[config.mk]
export PLATFORM = ihp-sg13g2
export DESIGN_NAME = axis_dsm_dac_ctrl
export DESIGN_NICKNAME = d
export VERILOG_FILES = /design/src/rtl/axis_dsm_dac_ctrl.sv
export SDC_FILE = /design/constraint.sdc
export NUM_CORES = 1
export LEC_CHECK = 0
export BUFFER_PORTS_ARGS = -buffer_cell sg13g2_buf_2
export CAP_MARGIN = 30
export CORE_ASPECT_RATIO = 1.1
export CORE_UTILIZATION = 52
export CTS_CLUSTER_SIZE = 5
export DETAILED_ROUTE_END_ITERATION = 6
export GPL_ROUTABILITY_DRIVEN = 1
export HOLD_SLACK_MARGIN = 0.12
export PLACE_DENSITY = 0.74
export RECOVER_POWER = 100
export SLEW_MARGIN = 40
export SYNTH_ARGS = -nofsm -noshare
export SYNTH_HDL_FRONTEND = slang
export SYNTH_SLANG_ARGS = --single-unit
[constraint.sdc]
create_clock -name aclk -period 3.5 [get_ports aclk]
set_input_delay 0.525 -clock aclk [delete_from_list [all_inputs] [get_ports aclk]]
set_output_delay 0.525 -clock aclk [all_outputs]
set_load 0.02 [all_outputs]
[src/rtl/axis_dsm_dac_ctrl.sv]
// -----------------------------------------------------------------------------
// axis_dsm_dac_ctrl
//
// Sample-rate scheduler and soft-mute controller at the front of the DAC chain
// (source -> this block -> comb -> zoh -> integrator -> DSM). It opens one
// sample slot every R clocks. On each slot it pulls a source sample, scales it
// by a ramped gain and emits it to the comb stage. When the source has nothing
// to offer, it holds the last sample. Ramping the gain on start and stop keeps
// the analog output free of pops.
//
// Optional feature:
//   DSM_CTRL_UNDERFLOW_CNT_EN  when defined, underflow_cnt is a saturating
//                              count of non-idle slots that found the source
//                              empty; when undefined, it is tied to 0.
//
// Ports:
//   aclk, arst_n        clock, asynchronous active-low reset
//   enable              1 = play, 0 = ramp to mute and stop (sampled on slots)
//   s_axis_data_*       source stream; tready pulses on consuming slot cycles
//   m_axis_data_*       gained sample to comb; tvalid is a one-cycle pulse
//                       per slot, tdata holds between pulses
//   dsm_en              high while the controller is not idle
//   busy                high while ramping up or down
//   underflow_cnt       saturating empty-slot count (see macro above)
// -----------------------------------------------------------------------------
module axis_dsm_dac_ctrl #(
  parameter int WIDTH      = 16,
  parameter int R          = 100,
  parameter int RAMP_SHIFT = 4,
  parameter int CNT_WIDTH  = 16
) (
  input  logic                 aclk,
  input  logic                 arst_n,
  input  logic                 enable,
  input  logic [WIDTH-1:0]     s_axis_data_tdata,
  input  logic                 s_axis_data_tvalid,
  output logic                 s_axis_data_tready,
  output logic [WIDTH-1:0]     m_axis_data_tdata,
  output logic                 m_axis_data_tvalid,
  output logic                 dsm_en,
  output logic                 busy,
  output logic [CNT_WIDTH-1:0] underflow_cnt
);

  localparam int SW = (R > 1) ? $clog2(R) : 1;
  localparam int GW = RAMP_SHIFT + 1;
  // Product width: signed sample times a non-negative gain with a sign bit.
  localparam int PW = WIDTH + GW + 1;

  localparam logic [SW-1:0] SLOT_LAST = SW'(R - 1);
  localparam logic [GW-1:0] GAIN_MAX  = GW'(2 ** RAMP_SHIFT);

  typedef enum logic [1:0] {IDLE, RAMP_UP, RUN, RAMP_DOWN} state_t;

  state_t            state, state_next;
  logic [SW-1:0]     slot_cnt;
  logic [GW-1:0]     gain, gain_next;
  logic [WIDTH-1:0]  held, held_next;
  logic              slot;
  logic signed [PW-1:0] sample_ext, gain_ext, product;

  assign slot               = (slot_cnt == SLOT_LAST);
  assign s_axis_data_tready = slot && (state != IDLE);

  // NOTE: every signal driven here gets a default first, so no path leaves it
  // unassigned and no latch is inferred.
  always_comb begin
    state_next = state;
    gain_next  = gain;
    held_next  = held;
    if (slot) begin
      // Idle slots flush the held sample; active slots take the source sample
      // if offered, otherwise keep repeating the last one.
      if (state == IDLE)           held_next = '0;
      else if (s_axis_data_tvalid) held_next = s_axis_data_tdata;

      unique case (state)
        IDLE: begin
          if (enable) state_next = RAMP_UP;
        end
        RAMP_UP: begin
          // A stop request reverses the ramp from the current gain.
          if (!enable) begin
            state_next = RAMP_DOWN;
          end else if (gain == GAIN_MAX) begin
            state_next = RUN;
          end else begin
            gain_next = gain + GW'(1);
            if (gain_next == GAIN_MAX) state_next = RUN;
          end
        end
        RUN: begin
          if (!enable) state_next = RAMP_DOWN;
        end
        RAMP_DOWN: begin
          if (enable) begin
            state_next = RAMP_UP;
          end else if (gain == '0) begin
            state_next = IDLE;
          end else begin
            gain_next = gain - GW'(1);
            if (gain_next == '0) state_next = IDLE;
          end
        end
        default: state_next = IDLE;
      endcase
    end
  end

  // The slot output uses the gain from before this slot's update, applied to
  // the sample captured on this slot.
  assign sample_ext = PW'($signed(held_next));
  assign gain_ext   = PW'({1'b0, gain});
  assign product    = sample_ext * gain_ext;

  // NOTE: sequential state uses non-blocking assignments so every register
  // sees the pre-edge values of the others.
  always_ff @(posedge aclk or negedge arst_n) begin
    if (!arst_n) begin
      slot_cnt           <= '0;
      state              <= IDLE;
      gain               <= '0;
      held               <= '0;
      m_axis_data_tdata  <= '0;
      m_axis_data_tvalid <= 1'b0;
      dsm_en             <= 1'b0;
      busy               <= 1'b0;
    end else begin
      slot_cnt           <= slot ? '0 : slot_cnt + SW'(1);
      state              <= state_next;
      gain               <= gain_next;
      held               <= held_next;
      m_axis_data_tvalid <= slot;
      if (slot) m_axis_data_tdata <= WIDTH'(product >>> RAMP_SHIFT);
      // Flags follow the state being entered so they line up with the pulse.
      dsm_en <= (state_next != IDLE);
      busy   <= (state_next == RAMP_UP) || (state_next == RAMP_DOWN);
    end
  end

`ifdef DSM_CTRL_UNDERFLOW_CNT_EN
  logic [CNT_WIDTH-1:0] uf_cnt;

  always_ff @(posedge aclk or negedge arst_n) begin
    if (!arst_n) begin
      uf_cnt <= '0;
    end else if (s_axis_data_tready && !s_axis_data_tvalid && (uf_cnt != '1)) begin
      uf_cnt <= uf_cnt + CNT_WIDTH'(1);
    end
  end

  assign underflow_cnt = uf_cnt;
`else
  assign underflow_cnt = '0;
`endif

endmodule

==> results of run 1 <==
flip-flops by register name (all words and copies together), names as in the netlist:
| signal | flops |
|---|---|
| m_axis_data_tdata | 16 |
| m_axis_data_tvalid | 1 |
| slot_cnt | 7 |
| dsm_en | 1 |
| state | 2 |
| gain | 5 |
| held | 16 |
timing repair:
action                                  4_1_cts  5_1_grt
hold buffers                                  0        0
endpoints found under the setup margin        1        6
setup buffers                                 3       79
resized for setup                             2       47
pin swaps                                     5       56
power by group through the flow:
stage	logic, mW	clock network [mW]	registers [mW]
finish	0.0412	0.342	0.696
global route	0.0451	0.368	0.696
CTS	0.0401	0.344	0.695
detailed placement	0.0400	0	0.702
global placement	0.0399	0	0.702
floorplan	0.0214	0	0.702
worst paths after layout:
| kind | from | endpoint | slack (ns) | cells after the start |
|---|---|---|---|---|
| setup / recovery | slot_cnt[0]$_DFF_PN0_ | slot_cnt[6]$_DFF_PN0_ | -0.07 | 43 |
| hold / removal | m_axis_data_tdata[9]$_DFFE_PN0P_ | m_axis_data_tdata[9]$_DFFE_PN0P_ | 0.28 | 2 |
| setup reg to reg | slot_cnt[0]$_DFF_PN0_ | slot_cnt[6]$_DFF_PN0_ | -0.07 | 43 |
| hold reg to reg | m_axis_data_tdata[9]$_DFFE_PN0P_ | m_axis_data_tdata[9]$_DFFE_PN0P_ | 0.28 | 2 |
| max in group asynchronous | arst_n | held[10]$_DFF_PN0_ | 2.08 | 4 |
| min in group asynchronous | arst_n | held[14]$_DFF_PN0_ | 0.57 | 1 |
layer usage:
layer   wire length (µm)  vias to the layer above
Metal5                50                        -
Metal4              2100                       11
Metal1                 -                     3527
Metal2             13500                     3060
Metal3              9230                      336
cell usage in the layout (no fill, tap or decap), types with 2 or more instances in the layout:
master,n
a21o_1,16
a21oi_1,62
a21oi_2,9
a221oi_1,20
a22oi_1,29
and2_1,28
and3_1,7
and4_1,3
buf_1,235
buf_2,59
buf_4,4
buf_8,11
dfrbpq_1,41
dfrbpq_2,7
inv_1,32
inv_2,2
inv_4,3
mux2_1,21
mux2_2,2
nand2_1,115
nand2_2,5
nand2b_1,15
nand3_1,34
nand3b_1,2
nand4_1,7
nor2_1,67
nor2_2,3
nor2b_1,11
nor3_1,10
nor3_2,7
nor4_1,9
nor4_2,7
o21ai_1,103
or2_1,10
or3_1,5
tielo,16
xnor2_1,76
xor2_1,27
worst max-delay path, delay by kind of cell, from the launching register on:
family                 cells  cell delay (ns)
AOI/OAI and AO/OA          1             0.11
DFF                        1             0.19
buffers and inverters     40             2.87
and+or+nand+nor            2             0.24
cells by family after synthesis:
family / after synthesis / synth area share
buffers and inverters: 112 / 0.0807
multiplexers: 23 / 0.0396
AND/OR/NAND/NOR: 349 / 0.285
flip-flops: 48 / 0.223
AO/OA/AOI/OAI: 240 / 0.229
other: 1 / 0.000689
XOR/XNOR: 103 / 0.142
through the flow:
stage | instance area, µm² | utilization | setup WS [ns]
3_3_place_gp | 11700 | 0.587 | -0.0456
2_1_floorplan | 10700 | - | 0.00440
5_1_grt | 12700 | 0.638 | -0.343
6_report | 12700 | 0.638 | -0.0704
4_1_cts | 12000 | 0.600 | 0.00219
3_5_place_dp | 11700 | 0.587 | -0.198
layout make-up:
cell class                      instances  area share
Multi-Input combinational cell        715       0.587
Sequential cell                        48       0.186
Inverter                               37      0.0174
Clock buffer                            9      0.0167
Tie cell                               16     0.00912
Timing Repair Buffer                  300       0.184
==> flow_metrics.env, run 1 <==
export IMPL_grt_pass1_vias=6061
export IMPL_fillers=1143
export IMPL_leakage_nw=505
export IMPL_multiInputGateArea_mm2=0.00747
export IMPL_rsz0062_at_grt="true"
export IMPL_drc=0
export IMPL_pin_count=56
export IMPL_end_kind="register"
export IMPL_setup_violations=4
export IMPL_place_gp_congestion=0.475
export IMPL_fin_ws_ns=-0.0704
export IMPL_violations="negative setup slack"
export IMPL_fin_tns_setup_ns=-0.195
export IMPL_syn_to_final_growth_pct=20.8
export IMPL_internal_power_uw=900
export IMPL_synth_commonest_cells="nand2_1, o21ai_1, xnor2_1"
export IMPL_busiest_layer="Metal2"
export IMPL_antenna_found_initial=0
export IMPL_required_ns=3.54
export IMPL_drive_above_1_share=0.109
export IMPL_clk_path_buf_depth=2
export IMPL_syn_instance_count=876
export IMPL_firstDrtPassIters=5
export IMPL_use_metal2=0.272
export IMPL_cts_made_buffers=9
export IMPL_swShare=0.166
export IMPL_use_metal4=0.00101
export IMPL_ant_nets=0
export IMPL_critical_path_slowest_cell="dfrbpq_2"
export IMPL_layout_nets=1147
export IMPL_stdcell_count=1125
export IMPL_fmax_ghz=0.280
export IMPL_finalHoldViolCount=0
export IMPL_yosys_warnings=1
export IMPL_synth_cell_type_count=36
export IMPL_synth_seq_area_share=0.223
export IMPL_synth_top_area_cell="dfrbpq_1"
export IMPL_critPathLaunchType="register"
export IMPL_num_rows=39
export IMPL_htreeDepth=3
export IMPL_ctsRootBufferMaster="buf_8"
export IMPL_numPortBuffers=39
export IMPL_period_share=1.02
export IMPL_grt_pass1_wl_mm=36.8
export IMPL_coreArea_mm2=0.0200
export IMPL_use_metal3=0.134
export IMPL_die_area_mm2=0.0315
export IMPL_yosysMostFrequentCell="nand2_1"
export IMPL_slew_headroom=0.871
export IMPL_wl_per_cell_um=22.1
export IMPL_whs_ns=0.284
export IMPL_status="finished, violations left"
export IMPL_switchingPower_uw=179
export IMPL_crit_path_max_incr_delay_ns=0.19
export IMPL_cts_clk_slew_worst_paths_ns=0.04
export IMPL_crit_path_max_fanout=5
export IMPL_vias=6934
export IMPL_dpl_cell_count=1035
export IMPL_drv_fanout=0
export IMPL_regArea_mm2=0.00236
export IMPL_grt_util_all_layers=0.0981
export IMPL_grt_ovfl_total=0
export IMPL_clock_latency_ns=0.18
export IMPL_first_iter_violations=587
export IMPL_p_seq_frac=0.645
export IMPL_die_h_um=184
export IMPL_synthFlopType="dfrbpq_1"
export IMPL_clkPwrFrac=0.317
export IMPL_netlist_area_leader_share=0.223
export IMPL_die_w_um=171
export IMPL_path_class="register to register"
export IMPL_n_antenna_cell=0
export IMPL_slew_violations=0
export IMPL_final_min_clock_period_ns=3.57
export IMPL_grt_max_degree=9
export IMPL_min_path_type="register to register"
export IMPL_skew_ns=0.00663
export IMPL_clkSinkCount=48
export IMPL_cap_violations=0
export IMPL_post_drt_via_cell_ratio=6.16
export IMPL_dp_hpwl_mm=18.4
export IMPL_powerDensity_mw_per_mm2=84.8
export IMPL_total_power_mw=1.08
export IMPL_arrival_ns=3.61
export IMPL_synth_seq_cells=48
export IMPL_tritoncts="done"
export IMPL_worst_slew_pin_slew_ns=0.323
export IMPL_pwr_share_comb=0.038
export IMPL_vdd_drop_max_v=0.00200
export IMPL_routed_wl_mm=24.9
export IMPL_syn_area_per_cell_um2=12.0
export IMPL_nWellTaps=0
export IMPL_synthTopCellsByArea="dfrbpq_1, xnor2_1, o21ai_1"
export IMPL_cpMostUsedCell="buf_1"
export IMPL_initial_core_util=0.528
export IMPL_syn_cell_area_mm2=0.0105
No activity file was read; power rests on OpenSTA's default activity.
==> inputs of run 2 (changes only) <==
MAX_ROUTING_LAYER = Metal4   (was not set)
==> flow_metrics.env, run 2 (synthesis results as in run 1) <==
export IMPL_status="finished, violations left"
export IMPL_violations="negative setup slack"
export IMPL_fin_ws_ns=-0.114
export IMPL_ant_nets=0
export IMPL_die_w_um=171
export IMPL_path_class="register to register"
export IMPL_period_share=1.03
export IMPL_place_gp_congestion=0.584
export IMPL_rsz0062_at_grt="true"
export IMPL_dpl_cell_count=1035
export IMPL_cts_clk_slew_worst_paths_ns=0.04
export IMPL_slew_headroom=0.876
export IMPL_first_iter_violations=590
export IMPL_crit_path_max_fanout=5
export IMPL_grt_max_degree=9
export IMPL_setup_violations=5
export IMPL_routed_wl_mm=25.0
export IMPL_arrival_ns=3.65
export IMPL_clk_path_buf_depth=2
export IMPL_slew_violations=0
export IMPL_firstDrtPassIters=5
export IMPL_die_area_mm2=0.0315
export IMPL_crit_path_max_incr_delay_ns=0.19
export IMPL_htreeDepth=3
export IMPL_layout_nets=1147
export IMPL_grt_pass1_wl_mm=36.8
export IMPL_numPortBuffers=39
export IMPL_cpMostUsedCell="buf_1"
export IMPL_ctsHoldBuffers=0
export IMPL_dp_hpwl_mm=18.4
export IMPL_cap_violations=0
export IMPL_cts_made_buffers=9
export IMPL_num_rows=39
export IMPL_stdcell_count=1125
export IMPL_vias=6920
export IMPL_syn_to_final_growth_pct=20.8
export IMPL_clock_latency_ns=0.18
export IMPL_pin_count=56
export IMPL_die_h_um=184
export IMPL_mostFrequentLayoutCells="buf_1, nand2_1, o21ai_1"
export IMPL_post_dp_cell_area_mm2=0.0117
export IMPL_r2r_setup_slack_ns=-0.11
export IMPL_metal3_wirelength_mm=9.25
export IMPL_critical_path_slowest_cell="dfrbpq_2"
export IMPL_clkSinkCount=48
export IMPL_grt_pass1_vias=6086
export IMPL_total_power_mw=1.08
export IMPL_final_min_clock_period_ns=3.61
export IMPL_mostFrequentLayoutCell="buf_1"
export IMPL_coreArea_mm2=0.0200
export IMPL_skew_ns=0.00697
export IMPL_leakage_nw=505
export IMPL_post_drt_via_cell_ratio=6.15
export IMPL_tritoncts="done"
export IMPL_postLayoutCellArea_mm2=0.0127
export IMPL_wl_per_cell_um=22.2
export IMPL_antenna_found_initial=0
export IMPL_drive_above_1_share=0.109
export IMPL_powerDensity_mw_per_mm2=84.8
export IMPL_grt_ovfl_total=0
export IMPL_required_ns=3.54
export IMPL_min_path_type="register to register"
export IMPL_end_kind="register"
export IMPL_critPathLaunchType="register"
export IMPL_fmax_ghz=0.277
export IMPL_drv_fanout=0
export IMPL_grt_util_all_layers=0.136
export IMPL_ctsRootBufferMaster="buf_8"
export IMPL_drt_metal2_wl_mm=13.7
export IMPL_vdd_drop_max_v=0.00204
export IMPL_drc=0
export IMPL_top_regs="held x16, m_axis_data_tdata x16, slot_cnt x7"
export IMPL_initial_core_util=0.528
export IMPL_nWellTaps=0
export IMPL_n_antenna_cell=0
export IMPL_worst_slew_pin_slew_ns=0.312
export IMPL_route_metal4_wl_mm=1.99
export IMPL_finalHoldViolCount=0
-- run 2: cell counts in the layout (fill, tap and decap cells not counted) --
No cell type changed its count.
-- run 2: per-stage QoR --
step                      hold WS, ns  worst slack, ns  utilization  setup TNS, ns
after global placement          0.274          -0.0456        0.587        -0.0456
final                           0.284           -0.114        0.638         -0.331
after detailed placement        0.277           -0.198        0.587         -0.506
after CTS                       0.287          0.00219        0.600              0
after floorplan                 0.268          0.00440            -              0
after global routing            0.296           -0.346        0.638          -2.05
-- run 2: timing repair --
| action | in CTS | in global routing |
|---|---|---|
| resized for setup | 2 | 47 |
| setup buffers | 3 | 79 |
| pin swaps | 5 | 56 |
| setup endpoints to repair | 1 | 6 |
-- run 2: power by group --
part	internal (mW)	switching, mW	total [mW]
Sequential	0.696	0	0.696
Combinational	0.0144	0.0268	0.0413
Clock	0.189	0.152	0.342
Total	0.900	0.179	1.08
-- run 2: area by class of cell --
| cell class | instances | area [µm²] |
|---|---|---|
| clock buffer | 9 | 212 |
| fill | 1143 | 7220 |
| inverter | 37 | 221 |
| multi-input combinational | 715 | 7470 |
| sequential | 48 | 2360 |
| tie | 16 | 116 |
| timing repair buffer | 300 | 2350 |
-- run 2: path summary, 6_finish.rpt --
check | startpoint | cells after the start | endpoint
worst min register to register | m_axis_data_tdata[9]$_DFFE_PN0P_ | 2 | m_axis_data_tdata[9]$_DFFE_PN0P_
worst max-delay path | slot_cnt[0]$_DFF_PN0_ | 43 | slot_cnt[6]$_DFF_PN0_
max in group asynchronous | arst_n | 4 | held[10]$_DFF_PN0_
min in group asynchronous | arst_n | 1 | held[14]$_DFF_PN0_
worst max register to register | slot_cnt[0]$_DFF_PN0_ | 43 | slot_cnt[6]$_DFF_PN0_
worst min-delay path | m_axis_data_tdata[9]$_DFFE_PN0P_ | 2 | m_axis_data_tdata[9]$_DFFE_PN0P_
-- run 2: worst max-delay path, delay by kind of cell, from the launching register on --
kind | cells | cell delay (ns)
flip-flops | 1 | 0.19
buffers and inverters | 40 | 2.91
AO/OA/AOI/OAI | 1 | 0.12
AND/OR/NAND/NOR | 2 | 0.25
-- run 2: metal layers --
metal,global-route usage,part of all wire,up-vias
Metal1,-,-,3523
Metal2,0.272,0.55,3073
Metal3,0.135,0.37,324
Metal4,0.00101,0.080,0
Metal5,-,0,-
==> inputs of run 3 (changes only) <==
GPL_TIMING_DRIVEN = 0   (was not set)
==> flow_metrics.env, run 3 (synthesis results as in run 1) <==
export IMPL_status="finished, violations left"
export IMPL_violations="negative setup slack"
export IMPL_grt_util_all_layers=0.159
export IMPL_tritoncts="done"
export IMPL_end_kind="register"
export IMPL_coreArea_mm2=0.0200
export IMPL_path_class="input pin to register"
export IMPL_worst_slew_pin_slew_ns=0.306
export IMPL_htreeDepth=3
export IMPL_vdd_drop_max_v=0.00155
export IMPL_skew_ns=0.00708
export IMPL_rr_worst_depth=26
export IMPL_die_h_um=184
export IMPL_hold_path_startpoint="m_axis_data_tdata[11]$_DFFE_PN0P_"
export IMPL_mostFrequentLayoutCells="buf_1, nand2_1, o21ai_1"
export IMPL_pin_count=56
export IMPL_final_min_clock_period_ns=3.65
export IMPL_layout_nets=1190
export IMPL_mostFrequentLayoutCell="buf_1"
export IMPL_internal_power_uw=906
export IMPL_clock_latency_ns=0.19
export IMPL_die_w_um=171
export IMPL_regArea_mm2=0.00237
export IMPL_vias=7288
export IMPL_die_area_mm2=0.0315
export IMPL_grt_pass1_wl_mm=42.2
export IMPL_fin_ws_ns=-0.150
export IMPL_num_rows=39
export IMPL_hold_path_end="m_axis_data_tdata[11]$_DFFE_PN0P_"
export IMPL_period_share=1.04
export IMPL_stdcell_count=1168
export IMPL_fmax_ghz=0.274
export IMPL_top_regs="held x16, m_axis_data_tdata x16, slot_cnt x7"
export IMPL_r2r_end="m_axis_data_tdata[14]$_DFFE_PN0P_"
export IMPL_leakage_nw=482
export IMPL_grt_ovfl_total=0
export IMPL_drive_above_1_share=0.146
export IMPL_clkPwrFrac=0.315
export IMPL_utilization=0.673
export IMPL_antenna_found_initial=0
export IMPL_p_seq_frac=0.640
export IMPL_nWellTaps=0
export IMPL_fillers=1067
export IMPL_critPathLaunchType="input pin"
export IMPL_finalHoldViolCount=0
export IMPL_ctsRootBufferMaster="buf_8"
export IMPL_drv_fanout=0
export IMPL_ant_nets=0
export IMPL_setup_violations=5
export IMPL_total_power_mw=1.09
export IMPL_pwr_share_comb=0.046
export IMPL_place_ws_ns=-0.904
export IMPL_switchingPower_uw=183
export IMPL_wl_per_cell_um=23.4
export IMPL_post_dp_cell_area_mm2=0.0114
export IMPL_required_ns=3.55
export IMPL_rsz0062_at_grt="true"
export IMPL_r2r_start="slot_cnt[0]$_DFF_PN0_"
export IMPL_routed_wl_mm=27.3
export IMPL_cts_clk_slew_worst_paths_ns=0.03
export IMPL_cts_made_buffers=9
export IMPL_first_iter_violations=617
export IMPL_firstDrtPassIters=5
export IMPL_slew_violations=0
export IMPL_crit_path_max_fanout=8
export IMPL_grt_pass1_vias=6653
export IMPL_numPortBuffers=38
export IMPL_powerDensity_mw_per_mm2=81.1
export IMPL_n_antenna_cell=0
export IMPL_min_path_type="register to register"
export IMPL_postLayoutCellArea_mm2=0.0134
export IMPL_multiInputGateArea_mm2=0.00756
export IMPL_place_gp_congestion=0.630
export IMPL_whs_path_depth=2
export IMPL_swShare=0.168
export IMPL_initial_core_util=0.528
export IMPL_slew_headroom=0.878
export IMPL_syn_to_final_growth_pct=27.4
export IMPL_cap_violations=0
export IMPL_clkSinkCount=48
export IMPL_dp_hpwl_mm=19.0
export IMPL_clk_path_buf_depth=2
export IMPL_drc=0
export IMPL_arrival_ns=3.70
export IMPL_grt_max_degree=9
export IMPL_r2r_setup_slack_ns=-0.12
export IMPL_post_drt_via_cell_ratio=6.24
export IMPL_dpl_cell_count=978
-- run 3: cell types whose count changed in the layout (fill, tap and decap cells not counted), moves of 4 or more --
cell	before	now
buf_2	59	71
nand2_2	5	12
buf_1	235	251
a21oi_1	62	54
nor2_1	67	63
a21oi_2	9	17
buf_8	11	24
nand2_1	115	108
nor2_2	3	7
-- run 3: worst max-delay path by stage --
stage	start	endpoint	slack, ns
floorplan	s_axis_data_tvalid	m_axis_data_tdata[14]$_DFFE_PN0P_	0.004
global placement	s_axis_data_tvalid	m_axis_data_tdata[14]$_DFFE_PN0P_	-0.61
detailed placement	slot_cnt[2]$_DFF_PN0_	m_axis_data_tdata[14]$_DFFE_PN0P_	-0.90
CTS	s_axis_data_tvalid	m_axis_data_tdata[14]$_DFFE_PN0P_	0.0005
global route	slot_cnt[0]$_DFF_PN0_	m_axis_data_tdata[14]$_DFFE_PN0P_	-0.36
finish	s_axis_data_tvalid	m_axis_data_tdata[14]$_DFFE_PN0P_	-0.15
-- run 3: cell type report --
class / count / area share
Multi-Input combinational cell: 715 / 0.563
Clock buffer: 9 / 0.0158
Tie cell: 16 / 0.00864
Inverter: 37 / 0.0178
Buffer: 67 / 0.0440
Timing Repair Buffer: 276 / 0.175
Sequential cell: 48 / 0.176
-- run 3: worst max-delay path: stages --
cell      delay (ns)
buf_8           0.06
buf_16          0.07
o21ai_1         0.06
nor4_2          0.15
buf_2           0.14
nand2_2         0.09
buf_1           0.09
and4_1          0.09
a221oi_1        0.24
xnor2_1         0.18
xor2_1          0.18
nand3_1         0.16
a21o_1          0.16
a221oi_1        0.14
buf_2           0.13
o21ai_1         0.08
nor3_2          0.14
o21ai_1         0.10
a221oi_1        0.14
buf_2           0.12
buf_1           0.07
nor4_1          0.05
nor4_2          0.14
mux2_1          0.20
xnor2_1         0.10
o21ai_1         0.09
-- run 3: what timing repair did --
action | in CTS | in global routing
hold buffers | 0 | 0
pin swaps | 54 | 64
gates resized for setup | 66 | 46
setup buffers | 135 | 66
endpoints found under the setup margin | 10 | 10
-- run 3: per-layer routing --
metal	up-vias	GRT usage	wire [µm]
Metal2	3272	0.312	14300
Metal5	-	-	0
Metal1	3610	-	-
Metal3	406	0.155	10400
Metal4	0	0.0111	2680
-- run 3: power by group through the flow --
stage	Sequential [mW]	Clock, mW	Combinational, mW
after global placement	0.702	0	0.0390
after global routing	0.696	0.369	0.0538
after CTS	0.696	0.349	0.0446
final	0.697	0.343	0.0498
after floorplan	0.702	0	0.0214
after detailed placement	0.702	0	0.0429
-- run 3: through the flow --
stage / setup TNS (ns) / hold slack [ns]
after floorplan: 0 / 0.268
after global placement: -2.25 / 0.271
after detailed placement: -4.48 / 0.276
after CTS: 0 / 0.285
after global routing: -1.93 / 0.297
final: -0.321 / 0.282
